[src/rtl/oam_dma_pkg.sv]
// -----------------------------------------------------------------------------
// oam_dma_pkg
// Shared types and constants for the OAM DMA engine.
//   oam_dma_state_t   : engine state (IDLE / START / XFER)
//   OAM_DMA_BYTES     : bytes copied per transfer (one full OAM image)
//   OAM_DMA_ECHO_BASE : first source page that is folded down onto work RAM
// -----------------------------------------------------------------------------
package oam_dma_pkg;

   typedef enum logic [1:0] {
      IDLE  = 2'd0,
      START = 2'd1,
      XFER  = 2'd2
   } oam_dma_state_t;

   localparam int         OAM_DMA_BYTES     = 160;
   localparam logic [7:0] OAM_DMA_ECHO_BASE = 8'hE0;
   localparam logic [7:0] OAM_DMA_LAST_IDX  = 8'(OAM_DMA_BYTES - 1);

endpackage

[src/rtl/oam_dma_if.sv]
// -----------------------------------------------------------------------------
// oam_dma_if
// Bundles the CPU register port, the source-bus read port and the OAM write
// port of the DMA engine.
//   master : the DMA engine itself
//   slave  : CPU / source memory / PPU side
//
// Handshake semantics: there is no valid/ready pair on this bus. reg_write is a
// single-cycle strobe sampled on posedge clk and is always accepted (it
// restarts any transfer in flight). oam_write is a single-cycle strobe that the
// OAM must accept unconditionally. dma_d_in is the synchronous read data for
// the dma_src_addr presented in the previous cycle.
// -----------------------------------------------------------------------------
interface oam_dma_if;

   logic        reg_write;
   logic [7:0]  reg_d_wr;
   logic [7:0]  reg_d_rd;
   logic        dma_active;
   logic [15:0] dma_src_addr;
   logic [7:0]  dma_d_in;
   logic [7:0]  oam_addr;
   logic [7:0]  oam_d_wr;
   logic        oam_write;

   modport master (
      input  reg_write, reg_d_wr, dma_d_in,
      output reg_d_rd, dma_active, dma_src_addr, oam_addr, oam_d_wr, oam_write
   );

   modport slave (
      output reg_write, reg_d_wr, dma_d_in,
      input  reg_d_rd, dma_active, dma_src_addr, oam_addr, oam_d_wr, oam_write
   );

endinterface

[src/rtl/oam_dma.sv]
// -----------------------------------------------------------------------------
// oam_dma
// OAM DMA engine. A CPU write to FF46 starts a 160-byte copy from
// {page, 8'h00} into OAM, one byte every CYCLES_PER_BYTE clocks, after a
// START delay of CYCLES_PER_BYTE clocks.
//
// Parameters
//   CYCLES_PER_BYTE : clocks per transferred byte, legal range 2..16
// Ports
//   clk       : system clock, posedge
//   rst       : asynchronous active-high reset
//   bus       : oam_dma_if.master (register, source-read and OAM-write ports)
//   dbg_state : current engine state, for observation only
// -----------------------------------------------------------------------------
module oam_dma
   import oam_dma_pkg::*;
#(
   parameter int CYCLES_PER_BYTE = 4
) (
   input  logic           clk,
   input  logic           rst,
   oam_dma_if.master      bus,
   output oam_dma_state_t dbg_state
);

   // Last value of both the START counter and the per-byte slot counter.
   localparam logic [3:0] SUB_LAST = 4'(CYCLES_PER_BYTE - 1);

   oam_dma_state_t state_q, state_d;
   logic [7:0]     page_q, page_d;
   logic [7:0]     idx_q, idx_d;
   logic [3:0]     sub_q, sub_d;
   logic [3:0]     start_ctr_q, start_ctr_d;

   logic [7:0]     eff_page;
   logic           dma_active;
   logic [15:0]    dma_src_addr;
   logic [7:0]     oam_addr;
   logic           oam_write;

   // ---------------------------------------------------------------- state reg
   always_ff @(posedge clk or posedge rst) begin
      if (rst) begin
         state_q     <= IDLE;
         page_q      <= 8'hFF;
         idx_q       <= 8'h00;
         sub_q       <= 4'h0;
         start_ctr_q <= 4'h0;
      end else begin
         state_q     <= state_d;
         page_q      <= page_d;
         idx_q       <= idx_d;
         sub_q       <= sub_d;
         start_ctr_q <= start_ctr_d;
      end
   end

   // --------------------------------------------------------------- next state
   always_comb begin
      state_d     = state_q;
      page_d      = page_q;
      idx_d       = idx_q;
      sub_d       = sub_q;
      start_ctr_d = start_ctr_q;

      if (bus.reg_write) begin
         // A register write restarts from any state, including the final slot
         // of a running transfer, so it takes priority over the FSM below.
         page_d      = bus.reg_d_wr;
         idx_d       = 8'h00;
         sub_d       = 4'h0;
         start_ctr_d = 4'h0;
         state_d     = START;
      end else begin
         case (state_q)
            IDLE: begin
            end

            START: begin
               if (start_ctr_q == SUB_LAST) begin
                  state_d     = XFER;
                  start_ctr_d = 4'h0;
                  idx_d       = 8'h00;
                  sub_d       = 4'h0;
               end else begin
                  start_ctr_d = start_ctr_q + 4'h1;
               end
            end

            XFER: begin
               if (sub_q == SUB_LAST) begin
                  sub_d = 4'h0;
                  if (idx_q == OAM_DMA_LAST_IDX) begin
                     state_d = IDLE;
                     idx_d   = 8'h00;
                  end else begin
                     idx_d = idx_q + 8'h01;
                  end
               end else begin
                  sub_d = sub_q + 4'h1;
               end
            end

            default: begin
               state_d = IDLE;
            end
         endcase
      end
   end

   // Echo WRAM pages E0-FF alias C0-DF; the subtraction cannot wrap here.
   assign eff_page = (page_q >= OAM_DMA_ECHO_BASE) ? (page_q - 8'h20) : page_q;

   // ------------------------------------------------------------------ outputs
   // Decoded only from registered state so reg_write in the same cycle cannot
   // disturb a write that is already on the bus.
   always_comb begin
      dma_active   = 1'b0;
      dma_src_addr = 16'h0000;
      oam_write    = 1'b0;
      oam_addr     = 8'h00;
      if (state_q == XFER) begin
         dma_active = 1'b1;
         if (sub_q == 4'h0) begin
            dma_src_addr = {eff_page, idx_q};
         end
         // Read data for the sub==0 address arrives in this slot.
         if (sub_q == 4'h1) begin
            oam_write = 1'b1;
            oam_addr  = idx_q;
         end
      end
   end

   assign bus.dma_active   = dma_active;
   assign bus.dma_src_addr = dma_src_addr;
   assign bus.oam_write    = oam_write;
   assign bus.oam_addr     = oam_addr;
   assign bus.oam_d_wr     = bus.dma_d_in;
   assign bus.reg_d_rd     = page_q;
   assign dbg_state        = state_q;

endmodule
[src/flat_wrapper.sv]
// flat-port wrapper written by rule: the top's interface ports become plain ports
module oam_dma_flat import oam_dma_pkg::*;
#(
   parameter int CYCLES_PER_BYTE = 4
)
  (clk, rst, dbg_state, bus_reg_write, bus_reg_d_wr, bus_dma_d_in, bus_reg_d_rd, bus_dma_active, bus_dma_src_addr, bus_oam_addr, bus_oam_d_wr, bus_oam_write);
  oam_dma_if bus_i ();
  input  logic clk;
  input  logic rst;
  output oam_dma_state_t dbg_state;
  input wire logic [$bits(bus_i.reg_write)-1:0] bus_reg_write;
  input wire logic [$bits(bus_i.reg_d_wr)-1:0] bus_reg_d_wr;
  input wire logic [$bits(bus_i.dma_d_in)-1:0] bus_dma_d_in;
  output wire logic [$bits(bus_i.reg_d_rd)-1:0] bus_reg_d_rd;
  output wire logic [$bits(bus_i.dma_active)-1:0] bus_dma_active;
  output wire logic [$bits(bus_i.dma_src_addr)-1:0] bus_dma_src_addr;
  output wire logic [$bits(bus_i.oam_addr)-1:0] bus_oam_addr;
  output wire logic [$bits(bus_i.oam_d_wr)-1:0] bus_oam_d_wr;
  output wire logic [$bits(bus_i.oam_write)-1:0] bus_oam_write;
  assign bus_i.reg_write = bus_reg_write;
  assign bus_i.reg_d_wr = bus_reg_d_wr;
  assign bus_i.dma_d_in = bus_dma_d_in;
  assign bus_reg_d_rd = bus_i.reg_d_rd;
  assign bus_dma_active = bus_i.dma_active;
  assign bus_dma_src_addr = bus_i.dma_src_addr;
  assign bus_oam_addr = bus_i.oam_addr;
  assign bus_oam_d_wr = bus_i.oam_d_wr;
  assign bus_oam_write = bus_i.oam_write;
  oam_dma #(.CYCLES_PER_BYTE(CYCLES_PER_BYTE)) u_core (.clk(clk), .rst(rst), .bus(bus_i), .dbg_state(dbg_state));
endmodule
[config.mk]
export PLATFORM = asap7
export DESIGN_NAME = oam_dma_flat
export DESIGN_NICKNAME = d
export VERILOG_FILES = /design/src/rtl/oam_dma_pkg.sv /design/src/rtl/oam_dma_if.sv /design/src/rtl/oam_dma.sv /design/src/flat_wrapper.sv
export SDC_FILE = /design/constraint.sdc
export NUM_CORES = 1
export LEC_CHECK = 0
export BUFFER_PORTS_ARGS = -buffer_cell BUFx2_ASAP7_75t_R
export CORE_ASPECT_RATIO = 0.6
export CORE_MARGIN = 0.75
export CORE_UTILIZATION = 55
export CORNER = BC
export DETAILED_ROUTE_END_ITERATION = 16
export PLACE_DENSITY_LB_ADDON = 0.12
export SETUP_SLACK_MARGIN = 50.0
export SLEW_MARGIN = 20
export SYNTH_ARGS = -nofsm -noshare
export SYNTH_HDL_FRONTEND = slang
export SYNTH_SLANG_ARGS = --single-unit
[constraint.sdc]
# times in ps, capacitances in fF
create_clock -name clk -period 530 [get_ports clk]
set_input_delay 53 -clock clk [delete_from_list [all_inputs] [get_ports clk]]
set_output_delay 53 -clock clk [all_outputs]
set_load 5 [all_outputs]
# Yosys cells after proc, flatten, opt, wreduce, memory -nomap -nowiden
# Index checks and enable logic that the tools add are counted.
[op_classes] addsub=4 mul=0 n_div=0 n_lt_le_gt_ge=1 n_eq_ne=10 shift=0 mux=25 bitwise=0 reduce_logical=7
[op_table] operator="2-to-1 mux 8 bit" count=7
[op_table] operator="2-to-1 mux 16 bit" count=2
[op_table] operator="2-to-1 mux 4 bit" count=6
[op_table] operator="one-hot mux 8 bit (2 select lines)" count=1
[op_table] operator="!= test 3 x 2 -> 1 bit (second input constant)" count=3
[op_table] operator="adder 4 x 1 -> 4 bit (second input constant)" count=2
[op_table] operator="adder 8 x 1 -> 8 bit (second input constant)" count=1
[op_table] operator="equality test 4 x 2 -> 1 bit (second input constant)" count=2
[op_table] operator="equality test 8 bit (second input constant)" count=1
[op_table] operator=">= comparator 8 bit (second input constant)" count=1
[op_table] operator="2-to-1 mux 2 bit" count=4
[op_table] operator="one-hot mux 4 bit (2 select lines)" count=1
[op_table] operator="subtractor 8 x 6 -> 8 bit (second input constant)" count=1
[op_table] operator="one-hot mux 2 bit (3 select lines)" count=1
[op_table] operator="equality test 4 x 1 -> 1 bit (second input constant)" count=1
[op_table] operator="logical NOT 4 bit" count=1
[op_table] operator="AND reduction 4 bit" count=1
[op_table] operator="2-to-1 mux 1 bit" count=3
[op_table] operator="AND reduction 3 bit" count=1
[op_table] operator="nonzero test 3 bit" count=1
[op_table] operator="equality test 2 x 1 -> 1 bit (second input constant)" count=1
[op_table] operator="equality test 2 bit (second input constant)" count=1
[op_table] operator="logical NOT 2 bit" count=1
[op_table] operator="!= test 2 bit (second input constant)" count=1
[op_table] operator="2 further kinds" count=2
[word_totals] reg_bits=26 latch_bits=0 mem_bits_rw=0 mem_bits_ro=0 in_bits=19 out_inout_bits=44 wordCells=52 mem_count=0

# Longest topological paths before layout
# Gate-level depths: netlist (run 1).
[depth] word_depth=5 depth_mapped=6 mapped_depth_nobuf=5

# Worst setup path before layout (run 1)
# OpenSTA, ideal clock, no wires.
[synth_path] kind="flip-flop to output port" startpoint="register u_core.state_q[1], in the netlist u_core.dbg_state[1]" endpoint="output bus_dma_src_addr[0]" arrival_time_ps=181.7 path_slack_ps=295.3 path_stages_with_launch=6 path_cell_list="DFFASRHQNx1 -> INVx4 -> AND2x4 -> AND4x2 -> BUFx6f -> AND3x1"
[synth_via] elab_chain_len=2
[synth_rtl] item="from (decl)" line_no="oam_dma.sv:29" rtl="oam_dma_state_t state_q, state_d;"
[synth_rtl] item="from (signal assigned)" line_no="oam_dma.sv:50" rtl="state_q <= state_d;"
[synth_rtl] item="equality test 2 bit" line_no="oam_dma.sv:122" rtl="if (state_q == XFER) begin"
[synth_rtl] item="2-to-1 mux 16 bit" line_no="oam_dma.sv:122"
[synth_rtl] item="to (decl)" line_no="flat_wrapper.sv:16" rtl="output wire logic [$bits(bus_i.dma_src_addr)-1:0] bus_dma_src_addr;"
# No other way between the ends.

# Worst setup path after layout (run 1)
[layout_path] startpoint="register u_core.state_q[1], in the netlist u_core.dbg_state[1]" endpoint="output bus_dma_src_addr[13]"
# The elaborated chain is that of the path after synthesis.

==> impl_metrics.ini, run 1 <==
[outcome]
status = completed

[route]
wl_per_cell_um = 1.62
num_vias = 1906
wl_m4_um = 61
viasPerCell = 6.78
drc = 0
ant_nets = 0
drtIter0Drc = 28
first_pass_iters = 4
drt-m2-wl_um = 180
dr_wl_m3_um = 197
wl_um = 455

[clock_network]
clk_path_buf_depth = 2
clk_pin_slew_ps = 33
postCtsSetupBuffers = 0
clock_sinks = 26
cts.htree.levels = 1
cts_tree = done
clk_latency_ps = 38
postCtsResizedCells = 0
cts-root-buf = BUFx2
cts_hold_buf = 0
numCtsBuffers = 3

[timing]
maxSlewViolCount = 0
worst_slew_pin_slew_ps = 179
fmax_mhz = 3340
setup_tns_ps = 0
hold_violations = 0
finalSetupViolCount = 0
rsz0062_at_grt = no
worst_slew_margin_rel_pct = 44.1
fin_skew_ps = 3.62
final.period_utilization_pct = 56.5
setup_slack_ps = 231
finalCriticalPeriod_ps = 299

[synth]
synth-seq-area-share_pct = 40.3
ys_warn_count = 1
ys.flop_type = DFFASRHQNx1
synth.avg_cell_area_um2 = 0.131
synth_most_common_cell = DFFASRHQNx1
yosysTopAreaCell = DFFASRHQNx1
synth_commonest_cells = DFFASRHQNx1, AND3x1, INVx1, NAND2x1, BUFx2
async_reset_ff_share_pct = 100
synth_area_leaders = DFFASRHQNx1, AND3x1, NAND2x1, OA21x2, INVx1
synth.top_cell.area_share_pct = 40.3
ys_ff_latch = 26
postSynthCellCount = 187
synth_cell_type_count = 36
syn-cell-area_um2 = 24.5

[floorplanning]
dieArea_um2 = 67.4
core_area_um2 = 41.7
num_rows = 18
num_io_pins = 63
chipHeight_um = 6.67
die-width_um = 10.1
start_util_pct = 58.6

[global_routing]
grt_max_degree = 27
grt-ovfl-total = 0
grt_usage_pct = 8.69
grt_pass1_vias = 1636
grt_pass1_wl_um = 730

[placed_design]
pre_cts_slack_ps = 278
place_congestion = 0.556
hpwl_um = 357
dpl-instance-area_um2 = 28.5
post-place-cells = 277
port_buffers = 46

[power_and_ir_drop]
intPower_uw = 72.8
p_seq_share_pct = 48.7
power_frac_comb_pct = 24.1
powerDensity_nw_per_um2 = 4070
clock_power_share_pct = 27.2
ir_drop_uv = 1600
power_uw = 117
p_sw_uw = 44.3
leakage_uw = 0.0145
swShare_pct = 37.8

[worst_setup_path]
required_ps = 477
crit_arrival_ps = 246
crit_path_end_kind = primary output
slowest_delay_ps = 66
setup.worst_path.class = reg -> out
slowest_stage = DFFASRHQNx1
reg2reg_to = u_core.idx_q[4]$_DFFE_PP0P_
crit_path_start_kind = flip-flop
rrSetupSlack_ps = 293
path_buf_inv = 2
worstPathCellList = INVx4 -> AND2x4 -> AND4x2 -> NAND2x1 -> AOI211x1 -> BUFx2
crit_cells = 6
worstPathMaxFanout = 23
r2r-start = u_core.sub_q[0]$_DFFE_PP0P_
critPathTopFamily = simple AND/OR/NAND/NOR gates
worstRegToRegCells = 5

[layout]
syn2layout_area_growth_pct = 17.6
stdcell_area_um2 = 28.8
instances_no_fill = 281
final_nets = 265
layout-drive-gt1-share_pct = 35.9
diodes = 0

[min_path]
hold_depth = 2
hold_end = u_core.bus.reg_d_rd[7]$_DFFE_PP1P_
min_path_type = in -> reg
holdCritStartpoint = bus_reg_d_wr[7]

[run]
cap_violations = 0
## worst register-to-register path, stage delays in order (launching register included)
cell and delay, ps:
DFFASRHQNx1 96, NOR2x2 29, AND5x1 28, OR3x2 41, OAI21x1 13, AND3x2 22
## power by group through the flow
stage,logic [uW],registers (uW),clock network [uW]
after floorplan,26.6,58.0,0
after global routing,29.8,57.3,34.1
after global placement,28.1,58.4,0
after CTS,28.3,57.0,32.3
after detailed placement,28.2,58.6,0
final,28.2,57.0,31.9
## final cells by class
class	count	area, um2
Clock inverter	1	0.0729
Clock buffer	3	0.219
Sequential cell	26	9.86
Multi-Input combinational cell	116	11.8
Tie cell	26	1.14
Tap cell	36	1.05
Inverter	27	1.28
Fill cell	245	13.0
Timing Repair Buffer	46	3.35
## flip-flops by register name, summed over array words and instances (netlist names)
name,cells
u_core.dbg_state,2
u_core.start_ctr_q,4
u_core.bus.reg_d_rd,8
u_core.sub_q,4
u_core.idx_q,8
## how the worst max path moves through the flow
stage / from / end / slack, ps
global placement: u_core.dbg_state[1]$_DFFE_PP0P_ / bus_dma_src_addr[13] / 281
floorplan: u_core.dbg_state[1]$_DFFE_PP0P_ / bus_dma_src_addr[0] / 295
detailed placement: u_core.dbg_state[1]$_DFFE_PP0P_ / bus_dma_src_addr[13] / 278
global route: u_core.dbg_state[1]$_DFFE_PP0P_ / bus_dma_src_addr[13] / 222
finish: u_core.dbg_state[1]$_DFFE_PP0P_ / bus_dma_src_addr[13] / 231
CTS: u_core.dbg_state[1]$_DFFE_PP0P_ / bus_dma_src_addr[13] / 232
## per-stage QoR
stage | utilization (%) | hold WS [ps]
2_1_floorplan | - | 45.6
3_3_place_gp | 68.2 | 46.7
3_5_place_dp | 68.2 | 47.2
4_1_cts | 68.9 | 25.0
5_1_grt | 68.9 | 23.1
6_report | 68.9 | 25.6
## cells by family (layout without fill, tap and decap cells)
group                     Yosys count  count (layout)  share of synthesized area, %
and+or+nand+nor                    80              80                          31.5
buffers and inverters              44              77                          11.3
AOI/OAI and AO/OA                  33              33                          14.8
DFF                                26              26                          40.3
xor gates and xnor gates            3               3                          1.97
other                               1              26                         0.179
## per-layer routing
metal	GRT usage (%)	share of wire, %	vias up
M1	-	-	711
M2	21.2	40	1004
M3	15.0	43	155
M4	4.16	13	36
M5	2.64	3.5	0
M6	0	0	0
M7	0	0	-
## cells in the final DEF, fill, tap and decap left out
master / synthesis / final
INVx2: 1 / 1
AND2x4: 1 / 1
AND5x1: 2 / 2
TIEHIx1: 1 / 26
AND4x2: 3 / 3
INVx4: 2 / 2
AO32x1: 1 / 1
OR5x1: 2 / 2
NOR2x2: 1 / 1
INVx1: 24 / 24
XNOR2x2: 2 / 2
OAI22x1: 2 / 2
INVx3: 0 / 1
XOR2x2: 1 / 1
DFFASRHQNx1: 26 / 26
OR3x2: 2 / 2
AND3x2: 3 / 3
AND4x1: 3 / 3
OR4x2: 1 / 1
AO21x1: 8 / 8
AND3x1: 25 / 25
OR4x1: 2 / 2
AND5x2: 1 / 1
BUFx2: 12 / 49
OR2x2: 3 / 3
OA211x2: 1 / 1
AO21x2: 1 / 1
OA21x2: 11 / 11
OAI21x1: 5 / 5
OR3x1: 3 / 3
NAND2x1: 15 / 15
AOI21x1: 2 / 2
AOI211x1: 2 / 2
NOR2x1: 9 / 9
AND2x2: 4 / 4
Note: power is estimated with default switching activity, not from simulation.
==> run 2: changes to the inputs <==
--- a/config.mk
+++ b/config.mk
@@ -8,7 +8,7 @@
 export BUFFER_PORTS_ARGS = -buffer_cell BUFx2_ASAP7_75t_R
 export CORE_ASPECT_RATIO = 0.6
 export CORE_MARGIN = 0.75
-export CORE_UTILIZATION = 55
+export CORE_UTILIZATION = 52
 export CORNER = BC
 export DETAILED_ROUTE_END_ITERATION = 16
 export PLACE_DENSITY_LB_ADDON = 0.12
==> constraint.sdc (replaced) <==
# times in ps, capacitances in fF
create_clock -name clk -period 293 [get_ports clk]
set_input_delay 29.3 -clock clk [delete_from_list [all_inputs] [get_ports clk]]
set_output_delay 29.3 -clock clk [all_outputs]
set_load 5 [all_outputs]
==> impl_metrics.ini, run 2 (synthesized netlist as in run 1, its figures left out) <==
[outcome]
status = completed

[layout]
fillers = 269
syn2layout_area_growth_pct = 22.6
final-seq-area_um2 = 9.86
final_nets = 278
final_common_cell = BUFx2
final_cell_mix = BUFx2, DFFASRHQNx1, TIEHIx1
layout-drive-gt1-share_pct = 39.1
multi_input_area_um2 = 12.1
diodes = 0
fin_util_pct = 66.4

[placed_design]
port_buffers = 46
place_congestion = 0.539
hpwl_um = 356

[timing]
final.period_utilization_pct = 80.6
maxSlewViolCount = 0
setup_tns_ps = 0
finalCriticalPeriod_ps = 236
worst_slew_pin_slew_ps = 135
hold_violations = 0
fin_skew_ps = 4.02
worst_slew_margin_rel_pct = 57.9
finalSetupViolCount = 0
fmax_mhz = 4230
rsz0062_at_grt = yes

[worst_setup_path]
crit_arrival_ps = 207
reg2reg_to = u_core.idx_q[6]$_DFFE_PP0P_
worstSetupEndpoint = bus_dma_src_addr[12]
crit_path_start = u_core.dbg_state[1]$_DFFE_PP0P_
worstRegToRegCells = 5
required_ps = 264
r2r-start = u_core.sub_q[1]$_DFFE_PP0P_
crit_path_end_kind = primary output
worstPathMaxFanout = 9
setup.worst_path.class = reg -> out
rrSetupSlack_ps = 85
crit_path_start_kind = flip-flop

[power_and_ir_drop]
ir_drop_uv = 2910
powerDensity_nw_per_um2 = 7220
leakage_uw = 0.0156

[floorplanning]
num_io_pins = 63
chipHeight_um = 6.81
dieArea_um2 = 70.5
core_area_um2 = 45.2
die-width_um = 10.4
start_util_pct = 54.2
num_rows = 19

[route]
drc = 0
viasPerCell = 6.65
ant_nets = 0
wl_m4_um = 57
wl_per_cell_um = 1.69
drt-m2-wl_um = 213
drtIter0Drc = 49
dr_wl_m3_um = 214
wl_um = 501
first_pass_iters = 4
num_vias = 1969
highest_layer = M5

[global_routing]
grt_usage_pct = 9.08
grt_max_degree = 21
grt_pass1_vias = 1688
grt_pass1_wl_um = 803
grt-ovfl-total = 0

[run]
cap_violations = 0

[clock_network]
clk_path_buf_depth = 2
cts.htree.levels = 1
cts-root-buf = BUFx2
clock_sinks = 26
clk_latency_ps = 39
clk_pin_slew_ps = 34
cts_tree = done
numCtsBuffers = 3

[min_path]
min_path_type = in -> reg
[run 2: cell count changes in the layout (fill, tap and decap cells not counted)]
cell and delta:
NAND2x2 +1, BUFx3 +6, AND4x2 +1, NAND2x1 -1
AND4x1 +1, BUFx2 +5
[run 2: area by class of cell]
| cell class | instances | share of cell area (%) |
|---|---|---|
| Inverter | 27 | 4.28 |
| Timing Repair Buffer | 57 | 14.1 |
| Multi-Input combinational cell | 118 | 40.3 |
| Clock buffer | 3 | 0.729 |
| Tie cell | 26 | 3.79 |
| Sequential cell | 26 | 32.9 |
| Tap cell | 38 | 3.69 |
| Clock inverter | 1 | 0.243 |
[run 2: worst min-delay path by stage]
stage	depth (start not counted)	to	slack, ps	from
2_1_floorplan	1	u_core.bus.reg_d_rd[0]$_DFFE_PP1P_	34	bus_reg_d_wr[0]
3_3_place_gp	2	u_core.bus.reg_d_rd[2]$_DFFE_PP1P_	45	bus_reg_d_wr[2]
3_5_place_dp	2	u_core.bus.reg_d_rd[2]$_DFFE_PP1P_	45	bus_reg_d_wr[2]
4_1_cts	2	u_core.bus.reg_d_rd[2]$_DFFE_PP1P_	0.8	bus_reg_d_wr[2]
5_1_grt	2	u_core.bus.reg_d_rd[7]$_DFFE_PP1P_	0.08	bus_reg_d_wr[7]
6_report	2	u_core.bus.reg_d_rd[1]$_DFFE_PP1P_	1	bus_reg_d_wr[1]
[run 2: worst max-delay path, cell delays in order, from the launching register on]
cell	delay, ps
DFFASRHQNx1	56
INVx4	10
AND2x4	19
AND4x2	38
AND3x2	22
BUFx2	19
[run 2: where the power goes]
part	switching, uW	internal, uW
registers	6.43	95.6
logic	33.0	22.7
clock network	42.6	16.2
[run 2: what timing repair did]
action,in CTS,in global routing
pin swaps,0,0
resized for setup,0,3
setup endpoints to repair,25,13
cloned,2,0
hold buffers,0,6
hold endpoints to repair,0,6
setup buffers,2,0
[run 2: layer usage]
layer	vias up	track usage (%)
M1	743	-
M2	1038	22.4
M3	150	16.1
M4	38	3.56
M5	0	2.37
M6	0	0
M7	-	0
[run 2: stage by stage]
| stage | setup WS (ps) | hold WS, ps | instance area, um2 | total power, uW | cells |
|---|---|---|---|---|---|
| after floorplan | 82.0 | 33.7 | 25.6 | 153 | 212 |
| after global placement | 67.8 | 45.3 | 28.8 | 157 | 282 |
| after detailed placement | 65.7 | 45.4 | 28.8 | 157 | 282 |
| after CTS | 50.2 | 0.764 | 29.5 | 216 | 290 |
| after global routing | 48.8 | 0.0766 | 30.0 | 224 | 296 |
| final | 56.8 | 1.19 | 30.0 | 217 | 296 |
